File: config.mk
export PLATFORM = ihp-sg13g2
export DESIGN_NAME = pwm_gate_deadtime
export DESIGN_NICKNAME = d
export VERILOG_FILES = /design/src/rtl/pwm_gate_deadtime.sv
export SDC_FILE = /design/constraint.sdc
export NUM_CORES = 1
export LEC_CHECK = 0
export ABC_AREA = 1
export BUFFER_PORTS_ARGS = -buffer_cell sg13g2_buf_2
export CAP_MARGIN = 20
export CORE_MARGIN = 35
export CORE_UTILIZATION = 28
export CTS_CLUSTER_SIZE = 5
export DETAILED_ROUTE_END_ITERATION = 8
export MAX_ROUTING_LAYER = Metal4
export PLACE_DENSITY_LB_ADDON = 0.08
export SLEW_MARGIN = 20
export SYNTH_ARGS = -nofsm -noshare
export SYNTH_HDL_FRONTEND = slang
export SYNTH_SLANG_ARGS = --single-unit
File: constraint.sdc
create_clock -name CLK_50M -period 0.8 [get_ports CLK_50M]
set_input_delay 0.08 -clock CLK_50M [delete_from_list [all_inputs] [get_ports CLK_50M]]
set_output_delay 0.08 -clock CLK_50M [all_outputs]
set_load 0.01 [all_outputs]
File: src/rtl/pwm_gate_deadtime.sv
// Gate-drive output stage for the LLC half-bridge: synchronises the DSP PWM commands,
// inserts a minimum dead time between legs and blocks both gates on trip, disable or overlap.
module pwm_gate_deadtime #(
  parameter int unsigned DEADTIME_CNT = 25
) (
  input  logic CLK_50M,
  input  logic Rst_n,
  input  logic PWMEN,
  input  logic ProTect,
  input  logic ResetD,
  input  logic PWM_A_IN,
  input  logic PWM_B_IN,
  output logic PWM_A_OUT,
  output logic PWM_B_OUT,
  output logic TripActive,
  output logic ShootThru
);

  typedef enum logic [2:0] {
    S_OFF,
    S_DT_A,
    S_A_ON,
    S_DT_B,
    S_B_ON
  } state_t;

  localparam logic [7:0] DT_LOAD = DEADTIME_CNT[7:0];

  logic   a_meta, a_s, b_meta, b_s, pt_meta, pt_s;
  logic   hold;
  logic   dis, shoot;
  state_t state, state_nx;
  logic [7:0] cnt, cnt_nx;

  assign dis        = !PWMEN || !pt_s || hold;
  assign shoot      = a_s && b_s;
  assign TripActive = hold;

  // NOTE: every clocked block uses non-blocking assignments so all flops update
  // from the same pre-edge values; blocking here would collapse the synchronisers.
  always_ff @(posedge CLK_50M) begin
    if (!Rst_n) begin
      a_meta  <= 1'b0;
      a_s     <= 1'b0;
      b_meta  <= 1'b0;
      b_s     <= 1'b0;
      pt_meta <= 1'b0;
      pt_s    <= 1'b0;
    end else begin
      a_meta  <= PWM_A_IN;
      a_s     <= a_meta;
      b_meta  <= PWM_B_IN;
      b_s     <= b_meta;
      pt_meta <= ProTect;
      pt_s    <= pt_meta;
    end
  end

  // The hold only releases once both commands are back low, so no partial pulse follows a trip.
  always_ff @(posedge CLK_50M) begin
    if (!Rst_n) begin
      hold      <= 1'b1;
      ShootThru <= 1'b0;
    end else begin
      if (!PWMEN || !pt_s || shoot)
        hold <= 1'b1;
      else if (!a_s && !b_s)
        hold <= 1'b0;

      if (shoot)
        ShootThru <= 1'b1;
      else if (ResetD)
        ShootThru <= 1'b0;
    end
  end

  // NOTE: all always_comb outputs get a default first so no path can infer a latch.
  always_comb begin
    state_nx = state;
    cnt_nx   = cnt;
    case (state)
      S_OFF: begin
        if (!dis) begin
          if (a_s && !b_s) begin
            state_nx = S_DT_A;
            cnt_nx   = DT_LOAD;
          end else if (b_s && !a_s) begin
            state_nx = S_DT_B;
            cnt_nx   = DT_LOAD;
          end
        end
      end
      S_DT_A: begin
        if (dis || !a_s || b_s) begin
          state_nx = S_OFF;
          cnt_nx   = '0;
        end else if (cnt == 8'd1) begin
          state_nx = S_A_ON;
          cnt_nx   = '0;
        end else begin
          cnt_nx = cnt - 8'd1;
        end
      end
      S_A_ON: begin
        if (dis || !a_s || b_s) state_nx = S_OFF;
      end
      S_DT_B: begin
        if (dis || !b_s || a_s) begin
          state_nx = S_OFF;
          cnt_nx   = '0;
        end else if (cnt == 8'd1) begin
          state_nx = S_B_ON;
          cnt_nx   = '0;
        end else begin
          cnt_nx = cnt - 8'd1;
        end
      end
      S_B_ON: begin
        if (dis || !b_s || a_s) state_nx = S_OFF;
      end
      default: begin
        state_nx = S_OFF;
        cnt_nx   = '0;
      end
    endcase
  end

  // Outputs are decoded from the next state so each gate is a clean flop output.
  always_ff @(posedge CLK_50M) begin
    if (!Rst_n) begin
      state     <= S_OFF;
      cnt       <= '0;
      PWM_A_OUT <= 1'b0;
      PWM_B_OUT <= 1'b0;
    end else begin
      state     <= state_nx;
      cnt       <= cnt_nx;
      PWM_A_OUT <= (state_nx == S_A_ON);
      PWM_B_OUT <= (state_nx == S_B_ON);
    end
  end

  dt_legal: assert property (@(posedge CLK_50M) (DEADTIME_CNT >= 1) && (DEADTIME_CNT <= 255));

endmodule
==> qor.yml, run 1 <==
critical_path:
  worstPathCellList: "buf_2 > nor3_2 > nor2_2 > nand2_2 > nand2_2 > o21ai_1 > nor2_1"
  end_kind: "flip-flop"
  max_stage_delay_ps: 190
  arrival_ps: 1000
  crit_path_start_kind: "flip-flop"
  critical_path_buf_inv_count: 1
  cp_data_required_time_ps: 880
  crit_type: "flip-flop to flip-flop"
  cpMostUsedCell: "nand2_2"
  crit_fanout: 5
  path_delay_family: "simple AND/OR/NAND/NOR gates"
  cpMaxStageDelayCell: "dfrbpq_2"
floorplanning:
  die_h_um: 154
  die_area_sq_um: 23600
  io_pins: 11
  dieWidth_um: 154
  start_util_pct: 29.6
  num_rows: 21
  core_sq_um: 6630
  nWellTaps: 0
place:
  dp_slack_ps: -126
  gp_congestion: 0.567
  io_buffers: 10
  dp_hpwl_mm: 2.82
route:
  wl_metal2_mm: 2.00
  vias: 955
  viasPerCell: 4.53
  route.detailed.drc: 0
  metal3_length_mm: 1.46
  wl_mm: 3.49
  drtAntennaViolNets: 0
  top_layer_used: "Metal4"
  dr.first_iter.drc_count: 33
  wl_metal4_um: 31
  wire_per_inst_um: 16.5
  drtPass1Iterations: 4
sta:
  fin_crit_sh_pct: 115
  holdWs_ps: 35.3
  skew_ps: 4.39
  finalHoldViolations: 0
  worst_pin_slew_ps: 141
  fin_ws_ps: -122
  fanout_violations: 0
  setup_tns_ps: -1060
  slew_headroom_pct: 94.4
  period_minus_slack_ps: 922
  setup_violations: 12
  drv_slew: 0
  max_freq_ghz: 1.08
  rsz0062_at_grt: "yes"
yosys:
  syn_area_sq_um: 1960
  synth.distinct_cells: 21
  yosysSeqAreaShare_pct: 49.9
  synth.avg_cell_area_sq_um: 15.0
  ys_ff_latch: 20
  yosys_warnings: 1
  synth_cells: 131
job:
  maxCapViolations: 0
pwr:
  vdd_ir_drop_max_v: 0.00726
  p_total_mw: 1.92
  p_per_area_nw_per_um2: 707
  power_leakage_nw: 250
clocking:
  clkTransAtPathRegs_ps: 40
  cts_num_sinks: 20
  worstSkewPairLatency_ps: 190
  root_buffer: "buf_4"
  cts_tree: "done"
  htreeDepth: 2
  cts_buffers: 5
  clk_path_buf_depth: 2
final_layout:
  n_antenna_cell: 0
  nNetsFinal: 217
  layout_commonest_cell: "buf_1"
  fillCellCount: 450
  drive_above_1_share_pct: 30.3
  area_growth_pct: 37.9
  final_cell_mix: "39 x buf_1, 20 x tiehi, 16 x nand2_1, 15 x inv_1"
run_status:
  outcome: "finished, violations left"
  violations: "negative setup slack"
grt:
  grt_max_degree: 8
  grt_use_total_pct: 2.89
  antenna_found_initial: 0
  grt_pass1_wl_mm: 5.54
  grt_pass1_vias: 993
  grt-ovfl-total: 0
hold_path:
  holdCritPathClass: "input pin to flip-flop"
-- metal layers --
metal / global-route usage [%] / vias up
Metal4: 0 / 0
Metal2: 5.14 / 383
Metal5: - / -
Metal1: - / 568
Metal3: 3.40 / 4
-- what timing repair did --
action	in CTS	in global routing
hold buffers	0	0
pin swaps	12	10
resized for setup	5	9
hold endpoints to repair	0	0
endpoints found under the setup margin	12	12
setup buffers	3	2
-- cells in the mapped netlist --
| library cell | count | area [sq um] |
|---|---|---|
| dfrbpq_1 | 20 | 980 |
| nand2_1 | 18 | 131 |
| inv_1 | 16 | 87.1 |
| nor2_1 | 11 | 79.8 |
| a21oi_1 | 10 | 90.7 |
| nand2_2 | 9 | 98.0 |
| nand3_1 | 9 | 81.6 |
| o21ai_1 | 8 | 72.6 |
| nor2_2 | 6 | 65.3 |
| inv_2 | 4 | 29.0 |
| nor3_2 | 4 | 65.3 |
| nand2b_1 | 3 | 27.2 |
| a21oi_2 | 2 | 29.0 |
| nand3b_1 | 2 | 25.4 |
| nor3_1 | 2 | 18.1 |
| xnor2_1 | 2 | 29.0 |
| a21o_1 | 1 | 12.7 |
| buf_4 | 1 | 14.5 |
| nor2b_1 | 1 | 9.07 |
| nor2b_2 | 1 | 12.7 |
| tiehi | 1 | 7.26 |
-- kinds of logic (layout without fill, tap and decap cells) --
| kind of cell | after synthesis | after routing | synth area share (%) |
|---|---|---|---|
| simple gates | 66 | 66 | 31.2 |
| compound gates | 21 | 21 | 10.4 |
| other cells | 1 | 20 | 0.369 |
| xor+xnor | 2 | 2 | 1.48 |
| flops | 20 | 20 | 49.9 |
| buf+inv | 21 | 82 | 6.65 |
-- layout make-up --
class                   count  area (sq um)  share of cell area (%)
clock buffers               8          94.3                    3.48
repair buffers             54           474                    17.5
tie cells                  20           145                    5.36
multi-input cells          89           887                    32.8
flip-flops and latches     20           991                    36.6
inverters                  20           118                    4.35
-- final timing paths --
path | startpoint | to | slack [ps] | cells past startpoint
max reg2reg | state[1] | cnt[4] | -120 | 7
min reg2reg | b_meta | b_s | 260 | 2
max | state[1] | cnt[4] | -120 | 7
min | PWM_A_IN | a_meta | 40 | 3
-- registers in the layout, summed over array words and instances (netlist names) --
| signal | cells |
|---|---|
| cnt | 8 |
| state | 2 |
| PWM_A_OUT | 1 |
| PWM_B_OUT | 1 |
| ShootThru | 1 |
| TripActive | 1 |
| a_meta | 1 |
| a_s | 1 |
| b_meta | 1 |
| b_s | 1 |
| pt_meta | 1 |
| pt_s | 1 |
-- where the power goes --
group	switching [mW]	internal [mW]	total, mW
clock network	0.229	0.272	0.501
registers	0.00342	1.36	1.36
logic	0.0330	0.0189	0.0519
total	0.266	1.65	1.92
-- worst min-delay path, cell delays in order --
cell and delay [ps]:
buf_2 60, nand2_1 30, inv_1 20
-- metrics by stage --
step,cells,utilization (%),area (sq um)
4_1_cts,209,40.0,2650
3_5_place_dp,198,37.9,2510
6_report,211,40.9,2710
2_1_floorplan,150,-,2110
3_3_place_gp,198,37.9,2510
5_1_grt,211,40.9,2710
Power figures use the tool's default switching activity.
==> run 2, diff against run 1 <==
Settings changed: REMOVE_ABC_BUFFERS set to 1.
==> run 2 against run 1 <==
Compared with the run above: the run still ends with negative setup slack unresolved; worst hold slack improved by 1.3 ps; final cell count rose by 0.95%; die area did not move; clock power fell by 9.6%; combinational power barely moved; critical path type unchanged; highest routed layer unchanged.
==> qor.yml, run 2 (synthesized netlist as in run 1, its figures left out) <==
place:
  gp_congestion: 0.570
  dp_slack_ps: -146
  dp_hpwl_mm: 2.81
  io_buffers: 10
  dp.cells: 198
grt:
  grt_use_total_pct: 2.88
  grt-ovfl-total: 0
  grt_pass1_wl_mm: 5.51
  grt_max_degree: 9
  antenna_found_initial: 0
  grt_pass1_vias: 988
route:
  wl_metal2_mm: 2.09
  route.detailed.drc: 0
  wl_mm: 3.53
  metal3_length_mm: 1.41
  drtAntennaViolNets: 0
  dr.first_iter.drc_count: 30
  wl_metal4_um: 27
  viasPerCell: 4.62
  vias: 984
  drtPass1Iterations: 4
  wire_per_inst_um: 16.6
clocking:
  holdBufCountCts: 0
  cts_num_sinks: 20
  htreeDepth: 2
  root_buffer: "buf_4"
  worstSkewPairLatency_ps: 190
  clkTransAtPathRegs_ps: 40
  cts_buffers: 5
  cts_tree: "done"
  clk_path_buf_depth: 2
floorplanning:
  die_area_sq_um: 23600
  core_sq_um: 6630
  start_util_pct: 29.6
  io_pins: 11
  nWellTaps: 0
  die_h_um: 154
  dieWidth_um: 154
  num_rows: 21
final_layout:
  drive_above_1_share_pct: 29.6
  largest_reg_flops: 8
  largest_register: "cnt"
  reg_top3: "cnt (8), state (2)"
  area_growth_pct: 37.4
  final_cell_mix: "42 x buf_1, 20 x tiehi, 17 x nand2_1, 15 x buf_2"
  multiInputGateArea_sq_um: 884
  n_antenna_cell: 0
  nNetsFinal: 222
  layout_commonest_cell: "buf_1"
  fin_cells: 213
  seq_area_sq_um: 991
  fillCellCount: 443
run_status:
  outcome: "finished, violations left"
  violations: "negative setup slack"
pwr:
  power_leakage_nw: 252
  vdd_ir_drop_max_v: 0.00788
  p_total_mw: 1.87
  p_per_area_nw_per_um2: 692
sta:
  finalHoldViolations: 0
  setup_tns_ps: -1270
  max_freq_ghz: 1.05
  setup_violations: 12
  drv_slew: 0
  fin_ws_ps: -155
  worst_pin_slew_ps: 175
  period_minus_slack_ps: 955
  slew_headroom_pct: 93.0
  rsz0062_at_grt: "yes"
  skew_ps: 3.02
  fanout_violations: 0
  fin_crit_sh_pct: 119
critical_path:
  r2r_cells: 8
  crit_path_start_kind: "flip-flop"
  cp_data_required_time_ps: 880
  arrival_ps: 1030
  crit_type: "flip-flop to flip-flop"
  crit_fanout: 6
  end_kind: "flip-flop"
job:
  maxCapViolations: 0
hold_path:
  min_path_cells: 3
  holdCritPathClass: "input pin to flip-flop"
run 2: cell count changes in the layout (fill, tap and decap cells not counted), sizes merged:
cell  previous run  this run
buf             62        64
run 2: worst paths after layout:
path              slack [ps]       from       to
hold / removal            40    ProTect  pt_meta
setup reg to reg        -150  PWM_B_OUT   cnt[4]
hold reg to reg          260     a_meta      a_s
setup / recovery        -150  PWM_B_OUT   cnt[4]
run 2: what timing repair did:
item / CTS / global route
endpoints found under the setup margin: 12 / 12
pin swaps: 6 / 20
resized for setup: 7 / 13
setup buffers: 5 / 6
run 2: routing by layer:
metal / track usage, % / share of wire (%)
Metal3: 3.09 / 40
Metal2: 5.51 / 59
Metal5: - / 0
Metal4: 0 / 0.77
run 2: final cells by class:
cell class | count | area share (%)
clock buffer | 5 | 2.69
inverter | 20 | 4.44
multi-input combinational | 89 | 32.7
sequential | 20 | 36.7
tie | 20 | 5.38
timing repair buffer | 59 | 18.1
run 2: power breakdown:
part,total [mW],internal [mW],switching [mW]
combinational,0.0521,0.0189,0.0332
sequential,1.36,1.36,0.00342
clock,0.453,0.230,0.223
run 2: through the flow:
step / util, % / area, sq um / hold slack [ps]
finish: 40.7 / 2700 / 36.6
CTS: 39.4 / 2610 / 25.8
global route: 40.7 / 2700 / 28.2
detailed placement: 37.4 / 2480 / 231
floorplan: - / 2090 / 159
global placement: 37.4 / 2480 / 228
run 2: critical path, stage by stage (launching register included):
cell,delay [ps]
dfrbpq_2,210
buf_1,80
inv_2,30
nor3_2,110
nor2_2,60
nand2_2,80
nand2_2,110
o21ai_1,120
nor2_1,50
==> run 3, diff against run 2 <==
--- a/config.mk
+++ b/config.mk
@@ -10,4 +10,5 @@
 export CAP_MARGIN = 20
-export CORE_MARGIN = 35
+export CORE_MARGIN = 20
 export CORE_UTILIZATION = 28
+export CTS_BUF_LIST = sg13g2_buf_16
 export CTS_CLUSTER_SIZE = 5
==> constraint.sdc (replaced) <==
create_clock -name CLK_50M -period 0.8 [get_ports CLK_50M]
set_input_delay 0.24 -clock CLK_50M [delete_from_list [all_inputs] [get_ports CLK_50M]]
set_output_delay 0.24 -clock CLK_50M [all_outputs]
set_load 0.01 [all_outputs]
==> run 3 against run 2 <==
Compared with the run above: the flow still finishes with violations (negative setup slack); design area grew 8.3%; first-iteration DRC count down 50%; non-clock buffer count up 6; clock power rose to 2.8 times the previous value; wire length shrank 1.8%; final cell count up 2.8%; combinational power is 7.7% higher; utilization increased by 3.4 points; register-to-register slack about the same; critical path depth up 1; largest power group unchanged; highest routed layer unchanged.
==> qor.yml, run 3 (synthesized netlist as in run 1, its figures left out) <==
sta:
  finalHoldViolations: 0
  rsz0062_at_grt: "yes"
  worst_pin_slew_ps: 144
  fanout_violations: 0
  period_minus_slack_ps: 955
  drv_slew: 0
  fin_crit_sh_pct: 119
  fin_ws_ps: -155
  setup_violations: 12
  slew_headroom_pct: 94.3
  max_freq_ghz: 1.05
  holdWs_ps: 251
  skew_ps: 2.01
clocking:
  clkTransAtPathRegs_ps: 20
  clk_path_buf_depth: 2
  holdBufCountCts: 0
  worstSkewPairLatency_ps: 130
  root_buffer: "buf_16"
  cts_num_sinks: 20
  cts_buffers: 5
  htreeDepth: 2
  cts_tree: "done"
final_layout:
  nNetsFinal: 228
  area_growth_pct: 48.8
  n_antenna_cell: 0
  fin_cells: 219
  final_cell_mix: "48 x buf_1, 20 x tiehi, 17 x dfrbpq_1, 15 x nand2_1, 15 x inv_1"
  reg_top3: "cnt (8), state (2)"
  drive_above_1_share_pct: 29.7
  largest_reg_flops: 8
  layout_commonest_cell: "buf_1"
  largest_register: "cnt"
place:
  io_buffers: 10
  dp.cells: 201
  gp_congestion: 0.580
  dp_hpwl_mm: 2.58
  dp_slack_ps: -250
critical_path:
  worstPathCellList: "inv_2 > nand3_1 > buf_1 > nor2_2 > nand2_2 > nand2_2 > buf_2 > nand2_2 > a21oi_2"
  crit_fanout: 8
  rr_endpoint: "cnt[2]"
  critical_path_buf_inv_count: 3
  cpMostUsedCell: "nand2_2"
  end_kind: "flip-flop"
  max_stage_delay_ps: 180
  r2r_cells: 9
  cp_data_required_time_ps: 810
  arrival_ps: 970
  r2r_setup_slack_ps: -160
  r2r_start: "TripActive"
  cpMaxStageDelayCell: "dfrbpq_2"
  crit_type: "flip-flop to flip-flop"
  path_delay_family: "simple AND/OR/NAND/NOR gates"
  crit_path_start_kind: "flip-flop"
grt:
  antenna_found_initial: 0
  grt_use_total_pct: 4.84
  grt_pass1_vias: 1074
  grt_pass1_wl_mm: 5.90
  grt_max_degree: 9
  grt-ovfl-total: 0
route:
  wl_mm: 3.47
  metal3_length_mm: 1.45
  viasPerCell: 4.61
  vias: 1009
  drtPass1Iterations: 2
  route.detailed.drc: 0
  wl_metal4_um: 9
  dr.first_iter.drc_count: 15
  wire_per_inst_um: 15.8
  drtAntennaViolNets: 0
  wl_metal2_mm: 2.01
hold_path:
  whs_endpoint: "pt_s"
  min_path_cells: 2
  holdCritPathClass: "flip-flop to flip-flop"
  hp-start: "pt_meta"
floorplanning:
  start_util_pct: 29.6
  core_sq_um: 6630
  die_h_um: 124
  dieWidth_um: 124
  io_pins: 11
  die_area_sq_um: 15300
  nWellTaps: 0
  num_rows: 21
job:
  maxCapViolations: 0
pwr:
  power_leakage_nw: 245
  swShare_pct: 14.0
  p_clk_share_pct: 46.6
  switching_power_uw: 374
  sequentialPowerShare_pct: 51.3
  p_total_mw: 2.67
  p_per_area_nw_per_um2: 914
  combPwrFrac_pct: 2.1
  vdd_ir_drop_max_v: 0.00961
  p_int_mw: 2.30
run_status:
  outcome: "finished, violations left"
  violations: "negative setup slack"
[run 3: power by group through the flow]
stage | Sequential, mW | Combinational (mW) | Clock (mW)
final | 1.37 | 0.0561 | 1.25
after global routing | 1.37 | 0.0651 | 1.31
after CTS | 1.37 | 0.0546 | 1.28
after detailed placement | 1.38 | 0.0544 | 0
after global placement | 1.38 | 0.0538 | 0
after floorplan | 1.38 | 0.0248 | 0
[run 3: worst max path at each step]
stage               startpoint      to  slack [ps]  cells after the start
floorplan            PWM_B_OUT  cnt[0]         -70                      7
global placement         PWMEN  cnt[3]        -210                      8
detailed placement       PWMEN  cnt[3]        -250                      8
CTS                   state[0]  cnt[2]        -150                      8
global route        TripActive  cnt[2]        -260                      9
finish              TripActive  cnt[2]        -160                      9
[run 3: timing repair]
| action | 4_1_cts | 5_1_grt |
|---|---|---|
| setup endpoints to repair | 12 | 12 |
| resized for setup | 9 | 14 |
| setup buffers | 10 | 5 |
| pin swaps | 14 | 11 |
| gates cloned | 0 | 0 |
[run 3: layout make-up]
type,count,area [sq um]
multi-input cells,89,911
repair buffers,65,537
flip-flops and latches,20,985
fillers,425,3710
clock buffers,5,227
inverters,20,118
tie cells,20,145
[run 3: worst register-to-register path, stage by stage (launching register included)]
cell	delay (ps)
dfrbpq_2	180
inv_2	30
nand3_1	80
buf_1	100
nor2_2	80
nand2_2	60
nand2_2	100
buf_2	110
nand2_2	50
a21oi_2	60
[run 3: metrics by stage]
stage	instance area, sq um	TNS [ps]	util [%]
after floorplan	2090	-381	-
after detailed placement	2490	-2130	37.6
after global placement	2490	-1940	37.6
after global routing	2920	-2550	44.1
final	2920	-1350	44.1
after CTS	2820	-1300	42.5
[run 3: per-layer routing]
layer   GRT usage [%]  vias up  share of wire (%)
Metal3           5.14        4                 42
Metal1              -      593                  -
Metal2           9.27      412                 58
Metal5              -        -                  0
Metal4              0        0               0.26
